### config.mk
export PLATFORM = ihp-sg13g2
export DESIGN_NAME = ahfp_floor_divide_pow2_pipe
export DESIGN_NICKNAME = d
export VERILOG_FILES = /design/src/rtl/ahfp_floor_divide_pow2_pipe.sv
export SDC_FILE = /design/constraint.sdc
export NUM_CORES = 1
export LEC_CHECK = 0
export ABC_AREA = 1
export BUFFER_PORTS_ARGS = -buffer_cell sg13g2_buf_2
export CORE_MARGIN = 20
export CORE_UTILIZATION = 60
export CTS_BUF_LIST = sg13g2_buf_4
export CTS_CLUSTER_SIZE = 7
export DETAILED_ROUTE_END_ITERATION = 8
export GPL_ROUTABILITY_DRIVEN = 0
export PLACE_DENSITY = 0.83
export SETUP_SLACK_MARGIN = 0.1
export SKIP_LAST_GASP = 1
export SYNTH_ARGS = -nofsm -noshare
export SYNTH_HDL_FRONTEND = slang
export SYNTH_SLANG_ARGS = --single-unit
### constraint.sdc
create_clock -name clk -period 9.36 [get_ports clk]
set_input_delay 0.936 -clock clk [delete_from_list [all_inputs] [get_ports clk]]
set_output_delay 0.936 -clock clk [all_outputs]
set_load 0.02 [all_outputs]
### src/rtl/ahfp_floor_divide_pow2_pipe.sv
// Two-stage IEEE-754 single-precision floor(x / 2^SHIFT) unit with valid/ready handshake.
// Stage 1 holds the decoded operand; stage 2 holds the finished result.
module ahfp_floor_divide_pow2_pipe #(
    parameter int SHIFT = 2
) (
    input  logic        clk,
    input  logic        rst_n,
    input  logic        in_valid,
    output logic        in_ready,
    input  logic [31:0] in_data,
    input  logic        in_mode,
    output logic        out_valid,
    input  logic        out_ready,
    output logic [31:0] out_data
);

    localparam logic signed [9:0] SHIFT_S = 10'(SHIFT);

    typedef enum logic [1:0] {
        CLS_NORM = 2'd0,
        CLS_ZERO = 2'd1,
        CLS_SPEC = 2'd2
    } cls_t;

    logic        vld_p1;
    logic        sgn_p1;
    logic [7:0]  exp_p1;
    logic [22:0] frac_p1;
    logic        mode_p1;
    cls_t        cls_p1;

    logic        adv_p2;
    logic [31:0] res_p1;

    // Exact scaling: a quotient that would need a denormal collapses to signed zero.
    function automatic logic [31:0] exact_div(input logic s, input logic [7:0] e,
                                              input logic [22:0] f);
        logic signed [9:0] ep;
        ep = $signed({2'b00, e}) - SHIFT_S;
        if (ep <= 10'sd0)
            return {s, 31'b0};
        return {s, ep[7:0], f};
    endfunction

    function automatic logic [31:0] floor_div(input logic s, input logic [7:0] e,
                                              input logic [22:0] f);
        logic signed [9:0] ev;
        logic signed [9:0] u;
        logic [7:0]        ep8;
        logic [23:0]       lsb;
        logic [22:0]       keep;
        logic              lost;
        logic [23:0]       fsum;
        ev   = $signed({2'b00, e});
        u    = ev - 10'sd127 - SHIFT_S;
        ep8  = e - 8'(SHIFT);
        if (u < 10'sd0)
            return s ? 32'hBF80_0000 : 32'h0000_0000;
        if (u >= 10'sd23)
            return {s, ep8, f};
        // lsb marks the units place of the quotient inside the 24-bit significand
        lsb  = 24'd1 << (5'd23 - u[4:0]);
        keep = ~(lsb[22:0] - 23'd1);
        lost = |(f & ~keep);
        // A carry out of the fraction field means the significand reached 2.0
        fsum = {1'b0, f & keep} + ((s && lost) ? lsb : 24'd0);
        return {s, ep8 + {7'b0, fsum[23]}, fsum[22:0]};
    endfunction

    assign adv_p2   = !out_valid || out_ready;
    assign in_ready = !vld_p1 || adv_p2;

    always_comb begin
        res_p1 = {sgn_p1, 31'b0};
        case (cls_p1)
            CLS_SPEC: res_p1 = {sgn_p1, exp_p1, frac_p1};
            CLS_ZERO: res_p1 = {sgn_p1, 31'b0};
            default:  res_p1 = mode_p1 ? exact_div(sgn_p1, exp_p1, frac_p1)
                                       : floor_div(sgn_p1, exp_p1, frac_p1);
        endcase
    end

    // Stage 1: decode
    always_ff @(posedge clk or negedge rst_n) begin
        if (!rst_n)
            vld_p1 <= 1'b0;
        else if (in_ready)
            vld_p1 <= in_valid;
    end

    always_ff @(posedge clk) begin
        if (in_ready && in_valid) begin
            sgn_p1  <= in_data[31];
            exp_p1  <= in_data[30:23];
            frac_p1 <= in_data[22:0];
            mode_p1 <= in_mode;
            if (in_data[30:23] == 8'hFF)
                cls_p1 <= CLS_SPEC;
            else if (in_data[30:23] == 8'h00)
                cls_p1 <= CLS_ZERO;
            else
                cls_p1 <= CLS_NORM;
        end
    end

    // Stage 2: output register
    always_ff @(posedge clk or negedge rst_n) begin
        if (!rst_n) begin
            out_valid <= 1'b0;
            out_data  <= 32'h0;
        end else if (adv_p2) begin
            out_valid <= vld_p1;
            if (vld_p1)
                out_data <= res_p1;
        end
    end

endmodule
Word-level counts from Yosys, hierarchy flattened
Index checks and enable logic that the tools add are counted.
{"block": "word_totals", "out_inout_bits": 34, "register_bits": 69, "word_cells": 55}
{"block": "classes", "n_addsub": 8, "bitwise": 4, "n_shift": 1, "n_mux": 18, "n_eq_ne": 3, "magnitude_cmp": 3, "n_reduce_logical": 10}
{"cell": "2-to-1 mux 32 bit", "n": 8}
{"cell": "case mux 32 bit (2 select lines)", "n": 1}
{"cell": "bitwise AND 23 bit", "n": 2}
{"cell": "inverter 23 bit", "n": 2}
{"cell": "adder 23 x 24 -> 24 bit", "n": 1}
{"cell": "2-to-1 mux 24 bit", "n": 1}
{"cell": "<< shifter 1 x 5 -> 24 bit (first input constant)", "n": 1}
{"cell": "OR reduction 23 bit", "n": 1}
{"cell": "subtractor 23 x 1 -> 23 bit (second input constant)", "n": 1}
{"cell": ">= comparator 10 x 6 -> 1 bit (second input constant)", "n": 1}
{"cell": "less-than comparator 10 x 1 -> 1 bit (second input constant)", "n": 1}
{"cell": "subtractor 9 x 3 -> 10 bit (second input constant)", "n": 1}
{"cell": "<= comparator 9 x 1 -> 1 bit (second input constant)", "n": 1}
{"cell": "subtractor 8 x 2 -> 9 bit (second input constant)", "n": 1}
{"cell": "subtractor 8 x 7 -> 9 bit (second input constant)", "n": 1}
{"cell": "adder 8 x 1 -> 8 bit", "n": 1}
{"cell": "== test 8 bit (second input constant)", "n": 1}
{"cell": "zero test 8 bit", "n": 1}
{"cell": "2-to-1 mux 1 bit", "n": 8}
{"cell": "subtractor 8 x 2 -> 8 bit (second input constant)", "n": 1}
{"cell": "subtractor 5 bit (first input constant)", "n": 1}
{"cell": "== test 2 x 1 -> 1 bit (second input constant)", "n": 1}
{"cell": "== test 2 bit (second input constant)", "n": 1}
{"cell": "logical AND 1 bit", "n": 2}
{"cell": "other kinds (4)", "n": 6}

Longest topological paths before layout
Gate-level depths: netlist of the first run.
{"block": "depth", "word_depth": 17, "depth_mapped": 54, "ltp_nobuf": 52}

Worst setup path before layout of the first run
No wires, ideal clock.
{"block": "synth_path", "kind": "register to register", "start": "register exp_p1[2]", "end": "register out_data[24]", "arrival_ns": 3.506, "required_ns": 9.237, "slack_ns": 5.731, "stages_incl_launch_ff": 49, "cell_sequence": "dfrbpq_1 buf_8 nor2_2 nand3_1 buf_4 nand2_2 nand2_2 nand3_1 nor2_2 nand2_2 nor2b_2 nand3_1 nor2_2 nand3_1 nand2_1 nor2_2 a21oi_2 nand4_1 [... 13 more ...] nand3_1 nand2_1 nand3_1 nand2_2 nand3_1 nand2_2 nand2_2 nand2_2 nand2_2 nand2_2 nand2_2 nand2_2 nand3_1 buf_4 xnor2_1 o21ai_1 nand2_1 a21oi_1"}
{"block": "synth_between", "elab_chain_cells": 17, "elab_cells_between_ends": 31}
{"item": "from (decl)", "line": "27", "text": "logic [7:0] exp_p1;"}
{"item": "from (signal assigned)", "line": "94", "text": "exp_p1 <= in_data[30:23];"}
{"item": "subtractor 8 x 7 -> 9 bit", "line": "55", "text": "u = ev - 10'sd127 - SHIFT_S;"}
{"item": "subtractor 9 x 3 -> 10 bit", "line": "55"}
{"item": "subtractor 5 bit", "line": "62", "text": "lsb = 24'd1 << (5'd23 - u[4:0]);"}
{"item": "<< shifter 1 x 5 -> 24 bit", "line": "62"}
{"item": "subtractor 23 x 1 -> 23 bit", "line": "63", "text": "keep = ~(lsb[22:0] - 23'd1);"}
{"item": "inverter 23 bit", "line": "63"}
{"item": "inverter 23 bit", "line": "64", "text": "lost = |(f & ~keep);"}
{"item": "bitwise AND 23 bit", "line": "64"}
{"item": "OR reduction 23 bit", "line": "64"}
{"item": "logical AND 1 bit", "line": "66", "text": "fsum = {1'b0, f & keep} + ((s && lost) ? lsb : 24'd0);"}
{"item": "2-to-1 mux 24 bit", "line": "66"}
{"item": "adder 23 x 24 -> 24 bit", "line": "66"}
{"item": "adder 8 x 1 -> 8 bit", "line": "67", "text": "return {s, ep8 + {7'b0, fsum[23]}, fsum[22:0]};"}
{"item": "2-to-1 mux 32 bit", "line": "62"}
{"item": "2-to-1 mux 32 bit", "line": "59", "text": "if (u >= 10'sd23)"}
{"item": "2-to-1 mux 32 bit (*)", "line": "78", "text": "default: res_p1 = mode_p1 ? exact_div(sgn_p1, exp_p1, frac_p1)"}
{"item": "case mux 32 bit (2 select lines) (*)", "line": "75", "text": "case (cls_p1)"}
{"item": "to (signal assigned)", "line": "114", "text": "out_data <= res_p1;"}
{"item": "to (decl)", "line": "14", "text": "output logic [31:0] out_data"}
Every way passes the cells marked *; elsewhere a longest branch is shown, timed or not. The select of a mux whose other input is x is not followed.
A chain may end at the register's enable or synchronous reset.

Worst setup path in the final report of the first run
{"block": "layout_path", "start": "register exp_p1[1]", "end": "register out_data[27]"}
The elaborated chain is that of the path after synthesis.

==> results.py, run 1 <==
metrics = {
    "routing": {
        "vias_per_cell": 6.025,
        "drtAntennaViolNets": 0,
        "wire_per_inst_um": 21.90,
        "finalWirelength_mm": 21.44,
        "first_pass_iters": 4,
        "drc": 0,
        "drtIter0Drc": 335,
        "routed-via-count": 5898,
    },
    "global_routing": {
        "grt_pass1_vias": 5743,
        "grt_usage_pct": 10.46,
        "grt_first_pass_wirelength_mm": 34.91,
        "grt_max_degree": 17,
        "antenna_found_initial": 0,
        "grt_overflow": 0,
    },
    "pwr": {
        "netSwitchingFraction_pct": 32.88,
        "switchingPower_uw": 330.7,
        "power_frac_comb_pct": 34.1,
        "vdd.ir_drop.worst_v": 0.001961,
        "power.density_mw_per_mm2": 91.39,
        "p_seq_share_pct": 51.4,
        "clock_power_share_pct": 14.5,
        "internal_power_uw": 674.5,
        "leakage_uw": 0.3504,
    },
    "floorplan": {
        "die_x_um": 168.0,
        "fp-row-count": 33,
        "die-area_mm2": 0.02824,
        "die_y_um": 168.0,
        "tap_cells": 0,
        "start_util_pct": 61.76,
        "core-area_mm2": 0.01593,
        "ioPinCount": 71,
    },
    "setup_path": {
        "crit_slowest_cell": "nand3_1",
        "crit_top_cell": "nand2_2",
        "critPathLaunchType": "flip-flop",
        "critPathCaptureType": "flip-flop",
        "crit_type": "reg -> reg",
        "worst_r2r_path_depth": 48,
        "worst_ep_arrival_time_ns": 5.19,
        "cp_max_fo": 8,
        "crit_required_ns": 9.53,
        "r2r_slack_ns": 4.34,
        "max_stage_delay_ns": 0.30,
    },
    "cells_and_area": {
        "post-route-util_pct": 69.08,
        "final_area_mm2": 0.01100,
        "drive_above_1_share_pct": 13.38,
        "n_fill_cell": 870,
        "multiInputGateArea_mm2": 0.005309,
        "diodes": 0,
        "areaGrowthSynthToFinish_pct": 11.86,
        "register_area_mm2": 0.003380,
        "nNetsFinal": 1007,
    },
    "timing": {
        "drv_fanout": 1,
        "fmax_ghz": 0.1994,
        "fin_tns_setup_ns": 0,
        "finClkSkew_ns": 0.006846,
        "rsz0062_at_grt": "false",
        "max_slew_margin_pct": 82.86,
        "setup_viol_count_final": 0,
        "finalMaxSlewViolations": 0,
        "finalCritPeriodShare_pct": 53.58,
        "fin_crit_ns": 5.015,
        "worstMarginPinSlew_ns": 0.4297,
        "finalHoldViolations": 0,
    },
    "synthesis": {
        "synth_seq_area_share_pct": 34.37,
        "syn_area_per_cell_um2": 11.77,
        "yosysMostFrequentCell": "nor2_1",
        "synth.cell_area_mm2": 0.009836,
        "ys_types": 31,
        "synth_top_area_share_pct": 34.37,
        "ys_ff_latch": 69,
        "yosys.area.top_type": "dfrbpq_1",
        "syn_inst": 836,
        "ys_top_cells_by_area": "dfrbpq_1, nor2_1, a21oi_1, nand2_1, inv_1",
        "netlist_top_cells_count": "nor2_1, inv_1, nand2_1",
        "ys_warn_count": 1,
        "synthFlopType": "dfrbpq_1",
    },
    "placement": {
        "placed_area_mm2": 0.01070,
        "portBuffers": 70,
        "hpwl_mm": 17.60,
    },
    "clocking": {
        "postCtsSetupRepairBufs": 0,
        "clk_latency_ns": 0.29,
        "clock_path_buffers": 2,
        "cts_resized": 0,
        "cts-root-buf": "buf_4",
        "numCtsBuffers": 17,
        "cts_hold_buf": 0,
        "clock_sinks": 69,
        "cts-htree-levels": 4,
        "cts_tree": "built",
        "path_clk_slew_ns": 0.05,
    },
    "worst_hold_path": {
        "holdPathStages": 2,
        "hp-class": "reg -> reg",
    },
    "flow_run": {
        "maxCapViolCount": 0,
    },
    "status": {
        "violations": "fanout limit",
        "status": "finished with violations",
    },
}
[path summary, 6_finish.rpt]
| kind | startpoint | to |
|---|---|---|
| max | exp_p1[1] | out_data[27] |
| min | out_data[31] | out_data[31] |
| max reg2reg | exp_p1[1] | out_data[27] |
| min reg2reg | out_data[31] | out_data[31] |
| max in group asynchronous | rst_n | out_data[2] |
| min in group asynchronous | rst_n | out_data[17] |
[registers in the layout, summed over array words and instances, names as in the netlist]
signal     cells
cls_p1         2
exp_p1         8
frac_p1       23
mode_p1        1
out_data      32
out_valid      1
sgn_p1         1
vld_p1         1
[metal layers]
metal | GRT usage [%] | vias to the layer above | wire length [um]
Metal2 | 25.27 | 2629 | 10150
Metal4 | 0.8244 | 4 | 1633
Metal3 | 16.82 | 256 | 9648
Metal5 | 0 | - | 12
Metal1 | - | 3009 | -
[cell usage in the layout (no fill, tap or decap), types with 5 or more instances in the layout]
| cell | synthesis | layout |
|---|---|---|
| nor2b_1 | 6 | 6 |
| inv_2 | 5 | 5 |
| nand2_2 | 26 | 26 |
| nor2_1 | 129 | 129 |
| xnor2_1 | 16 | 16 |
| nand4_1 | 5 | 5 |
| tiehi | 1 | 35 |
| nor3_1 | 8 | 8 |
| o21ai_1 | 68 | 68 |
| a21oi_1 | 101 | 101 |
| nand2_1 | 107 | 107 |
| nor4_1 | 5 | 5 |
| nand2b_1 | 22 | 22 |
| buf_1 | 23 | 50 |
| inv_1 | 128 | 139 |
| a22oi_1 | 31 | 31 |
| nand3_1 | 36 | 36 |
| buf_2 | 6 | 70 |
| a221oi_1 | 16 | 16 |
| buf_4 | 8 | 17 |
| dfrbpq_1 | 69 | 69 |
[metrics by stage]
stage | cells | setup slack, ns | total power, uW | hold slack [ns]
after floorplan | 870 | 5.731 | 751.0 | 0.3012
after global placement | 951 | 4.745 | 850.2 | 0.2762
after detailed placement | 951 | 4.537 | 858.8 | 0.2804
after CTS | 979 | 4.511 | 1006 | 0.2932
after global routing | 979 | 3.949 | 1065 | 0.3077
final | 979 | 4.345 | 1006 | 0.2888
[area by class of cell]
type | instances | share of cell area (%)
clock buffers | 17 | 2.243
clock inverters | 11 | 0.5442
inverters | 135 | 6.860
multi-input cells | 592 | 48.25
flip-flops and latches | 69 | 30.72
tie cells | 35 | 2.309
repair buffers | 120 | 9.070
[critical path, delay by kind of cell (launching register included)]
family	cells	cell delay, ns
AOI/OAI and AO/OA	4	0.55
and+or+nand+nor	42	3.75
DFF	1	0.24
buffers and inverters	2	0.38
[power by group through the flow]
stage | logic (uW) | clock network (uW) | registers (uW)
after floorplan | 209 | 0 | 542
after CTS | 341 | 148 | 517
after detailed placement | 338 | 0 | 521
after global routing | 381 | 161 | 522
after global placement | 331 | 0 | 519
final | 343 | 146 | 517
[cells by family after synthesis]
group / after synthesis / share of synthesized area (%)
mux: 1 / 0.1845
buf+inv: 174 / 11.59
simple gates: 355 / 29.46
compound gates: 218 / 21.67
flops: 69 / 34.37
other cells: 1 / 0.07380
xor+xnor: 18 / 2.657
(Power assumes the default switching activity.)
==> run 2: changes to the inputs <==
==> constraint.sdc (replaced) <==
create_clock -name clk -period 5 [get_ports clk]
set_input_delay 0.5 -clock clk [delete_from_list [all_inputs] [get_ports clk]]
set_output_delay 0.5 -clock clk [all_outputs]
set_load 0.02 [all_outputs]
==> run 2 against run 1 <==
  * Clock power rose by 86%
  * The flow still finishes with violations (fanout limit)
  * Die area unchanged
  * Sequential cell count unchanged
  * Global-route usage is 0.091 points higher
  * Via count is 2.0% higher
  * Power grew 88%
  * Critical path depth did not move
  * Largest power group unchanged
  * Design area rose by 1.0%
  * Clock skew shrank 0.0020 ns
==> results.py, run 2 (synthesized netlist as in run 1, its figures left out) <==
metrics = {
    "floorplan": {
        "fp-row-count": 33,
        "ioPinCount": 71,
        "start_util_pct": 61.76,
        "tap_cells": 0,
        "die-area_mm2": 0.02824,
        "die_x_um": 168.0,
        "die_y_um": 168.0,
        "core-area_mm2": 0.01593,
    },
    "routing": {
        "first_pass_iters": 5,
        "wire_per_inst_um": 22.30,
        "routed-via-count": 6016,
        "drtIter0Drc": 436,
        "drtAntennaViolNets": 0,
        "vias_per_cell": 6.065,
        "drc": 0,
        "finalWirelength_mm": 22.13,
    },
    "cells_and_area": {
        "drive_above_1_share_pct": 13.71,
        "final_common_cell": "inv_1",
        "areaGrowthSynthToFinish_pct": 13.02,
        "post-route-util_pct": 69.80,
        "n_fill_cell": 817,
        "nNetsFinal": 1020,
        "top_register": "out_data",
        "largest_reg_flops": 32,
        "diodes": 0,
        "final_cell_mix": "inv_1, nor2_1, nand2_1, a21oi_1, buf_2",
        "reg_top3": "out_data: 32 flops, frac_p1: 23 flops, exp_p1: 8 flops",
    },
    "setup_path": {
        "critPathCaptureType": "flip-flop",
        "r2r_slack_ns": 0.45,
        "rr_startpoint": "exp_p1[0]",
        "worst_r2r_path_depth": 48,
        "critPathLaunchType": "flip-flop",
        "timing.rr.end": "out_data[24]",
        "cp_max_fo": 7,
        "crit_required_ns": 5.17,
        "crit_path_end": "out_data[24]",
        "crit_type": "reg -> reg",
        "max_stage_delay_ns": 0.26,
        "worst_ep_arrival_time_ns": 4.72,
        "crit_slowest_cell": "dfrbpq_1",
        "worstSetupStartpoint": "exp_p1[0]",
        "crit_top_cell": "nand2_2",
    },
    "placement": {
        "hpwl_mm": 17.95,
        "portBuffers": 70,
    },
    "global_routing": {
        "grt_max_degree": 17,
        "grt_pass1_vias": 5780,
        "grt_overflow": 0,
        "antenna_found_initial": 0,
        "grt_usage_pct": 10.55,
        "grt_first_pass_wirelength_mm": 35.14,
    },
    "status": {
        "violations": "fanout limit",
        "status": "finished with violations",
    },
    "timing": {
        "fin_tns_setup_ns": 0,
        "worstMarginPinSlew_ns": 0.4397,
        "fmax_ghz": 0.2197,
        "finClkSkew_ns": 0.004877,
        "setup_viol_count_final": 0,
        "finalMaxSlewViolations": 0,
        "rsz0062_at_grt": "false",
        "timing.hold.ws_ns": 0.2903,
        "max_slew_margin_pct": 82.46,
        "finalCritPeriodShare_pct": 91.04,
        "finalHoldViolations": 0,
        "drv_fanout": 1,
        "fin_crit_ns": 4.552,
    },
    "pwr": {
        "leakage_uw": 0.3547,
        "switchingPower_uw": 623.4,
        "vdd.ir_drop.worst_v": 0.005348,
        "power.density_mw_per_mm2": 170.2,
        "power_frac_comb_pct": 34.4,
        "netSwitchingFraction_pct": 32.94,
        "internal_power_uw": 1269,
        "p_seq_share_pct": 51.2,
        "clock_power_share_pct": 14.4,
    },
    "worst_hold_path": {
        "hp-class": "reg -> reg",
        "holdPathStages": 2,
    },
    "clocking": {
        "numCtsBuffers": 17,
        "clk_latency_ns": 0.29,
        "cts-htree-levels": 4,
        "path_clk_slew_ns": 0.04,
        "cts_hold_buf": 0,
        "cts_tree": "built",
        "clock_path_buffers": 2,
        "clock_sinks": 69,
        "cts-root-buf": "buf_4",
    },
    "flow_run": {
        "maxCapViolCount": 0,
    },
}
## run 2: cell types whose count changed in the layout (fill, tap and decap cells not counted)
cell	change
buf_1	+8
buf_2	+3
buf_4	+2
## run 2: what timing repair did
item | 4_1_cts | 5_1_grt
setup endpoints to repair | 0 | 8
setup buffers | 0 | 11
resized for setup | 0 | 3
## run 2: power groups by stage
stage / clock (uW) / sequential (uW) / combinational, uW
6_report: 272 / 970 / 651
5_1_grt: 301 / 981 / 715
4_1_cts: 277 / 970 / 640
3_5_place_dp: 0 / 977 / 635
3_3_place_gp: 0 / 975 / 620
2_1_floorplan: 0 / 1010 / 392
## run 2: metal layers
metal | routed length [um] | vias to the layer above | track usage, %
Metal4 | 1698 | 10 | 0.4526
Metal1 | - | 3044 | -
Metal5 | 65 | - | 0
Metal2 | 10580 | 2656 | 25.95
Metal3 | 9782 | 306 | 16.91
## run 2: stage by stage
step | power, uW | worst slack, ns | instance area (um^2) | instances
floorplan | 1406 | 1.371 | 10080 | 870
global placement | 1595 | 0.6221 | 10710 | 953
detailed placement | 1613 | 0.2818 | 10710 | 953
CTS | 1887 | 0.2610 | 11020 | 981
global route | 1997 | 0.07050 | 11120 | 992
finish | 1892 | 0.4481 | 11120 | 992
## run 2: how the worst min path moves through the flow
| stage | from | end | slack, ns |
|---|---|---|---|
| finish | out_data[16] | out_data[16] | 0.29 |
| global route | out_data[16] | out_data[16] | 0.31 |
| CTS | out_data[16] | out_data[16] | 0.29 |
| detailed placement | out_data[16] | out_data[16] | 0.28 |
| global placement | out_data[1] | out_data[1] | 0.28 |
| floorplan | cls_p1[1] | cls_p1[1] | 0.30 |
## run 2: cell type report
class / count / area (um^2) / share of cell area (%)
clock inverters: 11 / 59.88 / 0.5386
multi-input cells: 592 / 5309 / 47.76
repair buffers: 133 / 1112 / 10.00
flip-flops and latches: 69 / 3380 / 30.41
tie cells: 35 / 254.0 / 2.285
inverters: 135 / 754.8 / 6.790
clock buffers: 17 / 246.8 / 2.220
## run 2: worst max-delay path, delay by kind of cell (launching register included)
kind | cells | cell delay [ns]
compound gates | 4 | 0.46
flops | 1 | 0.26
simple gates | 39 | 3.16
xor+xnor | 1 | 0.10
buf+inv | 4 | 0.47
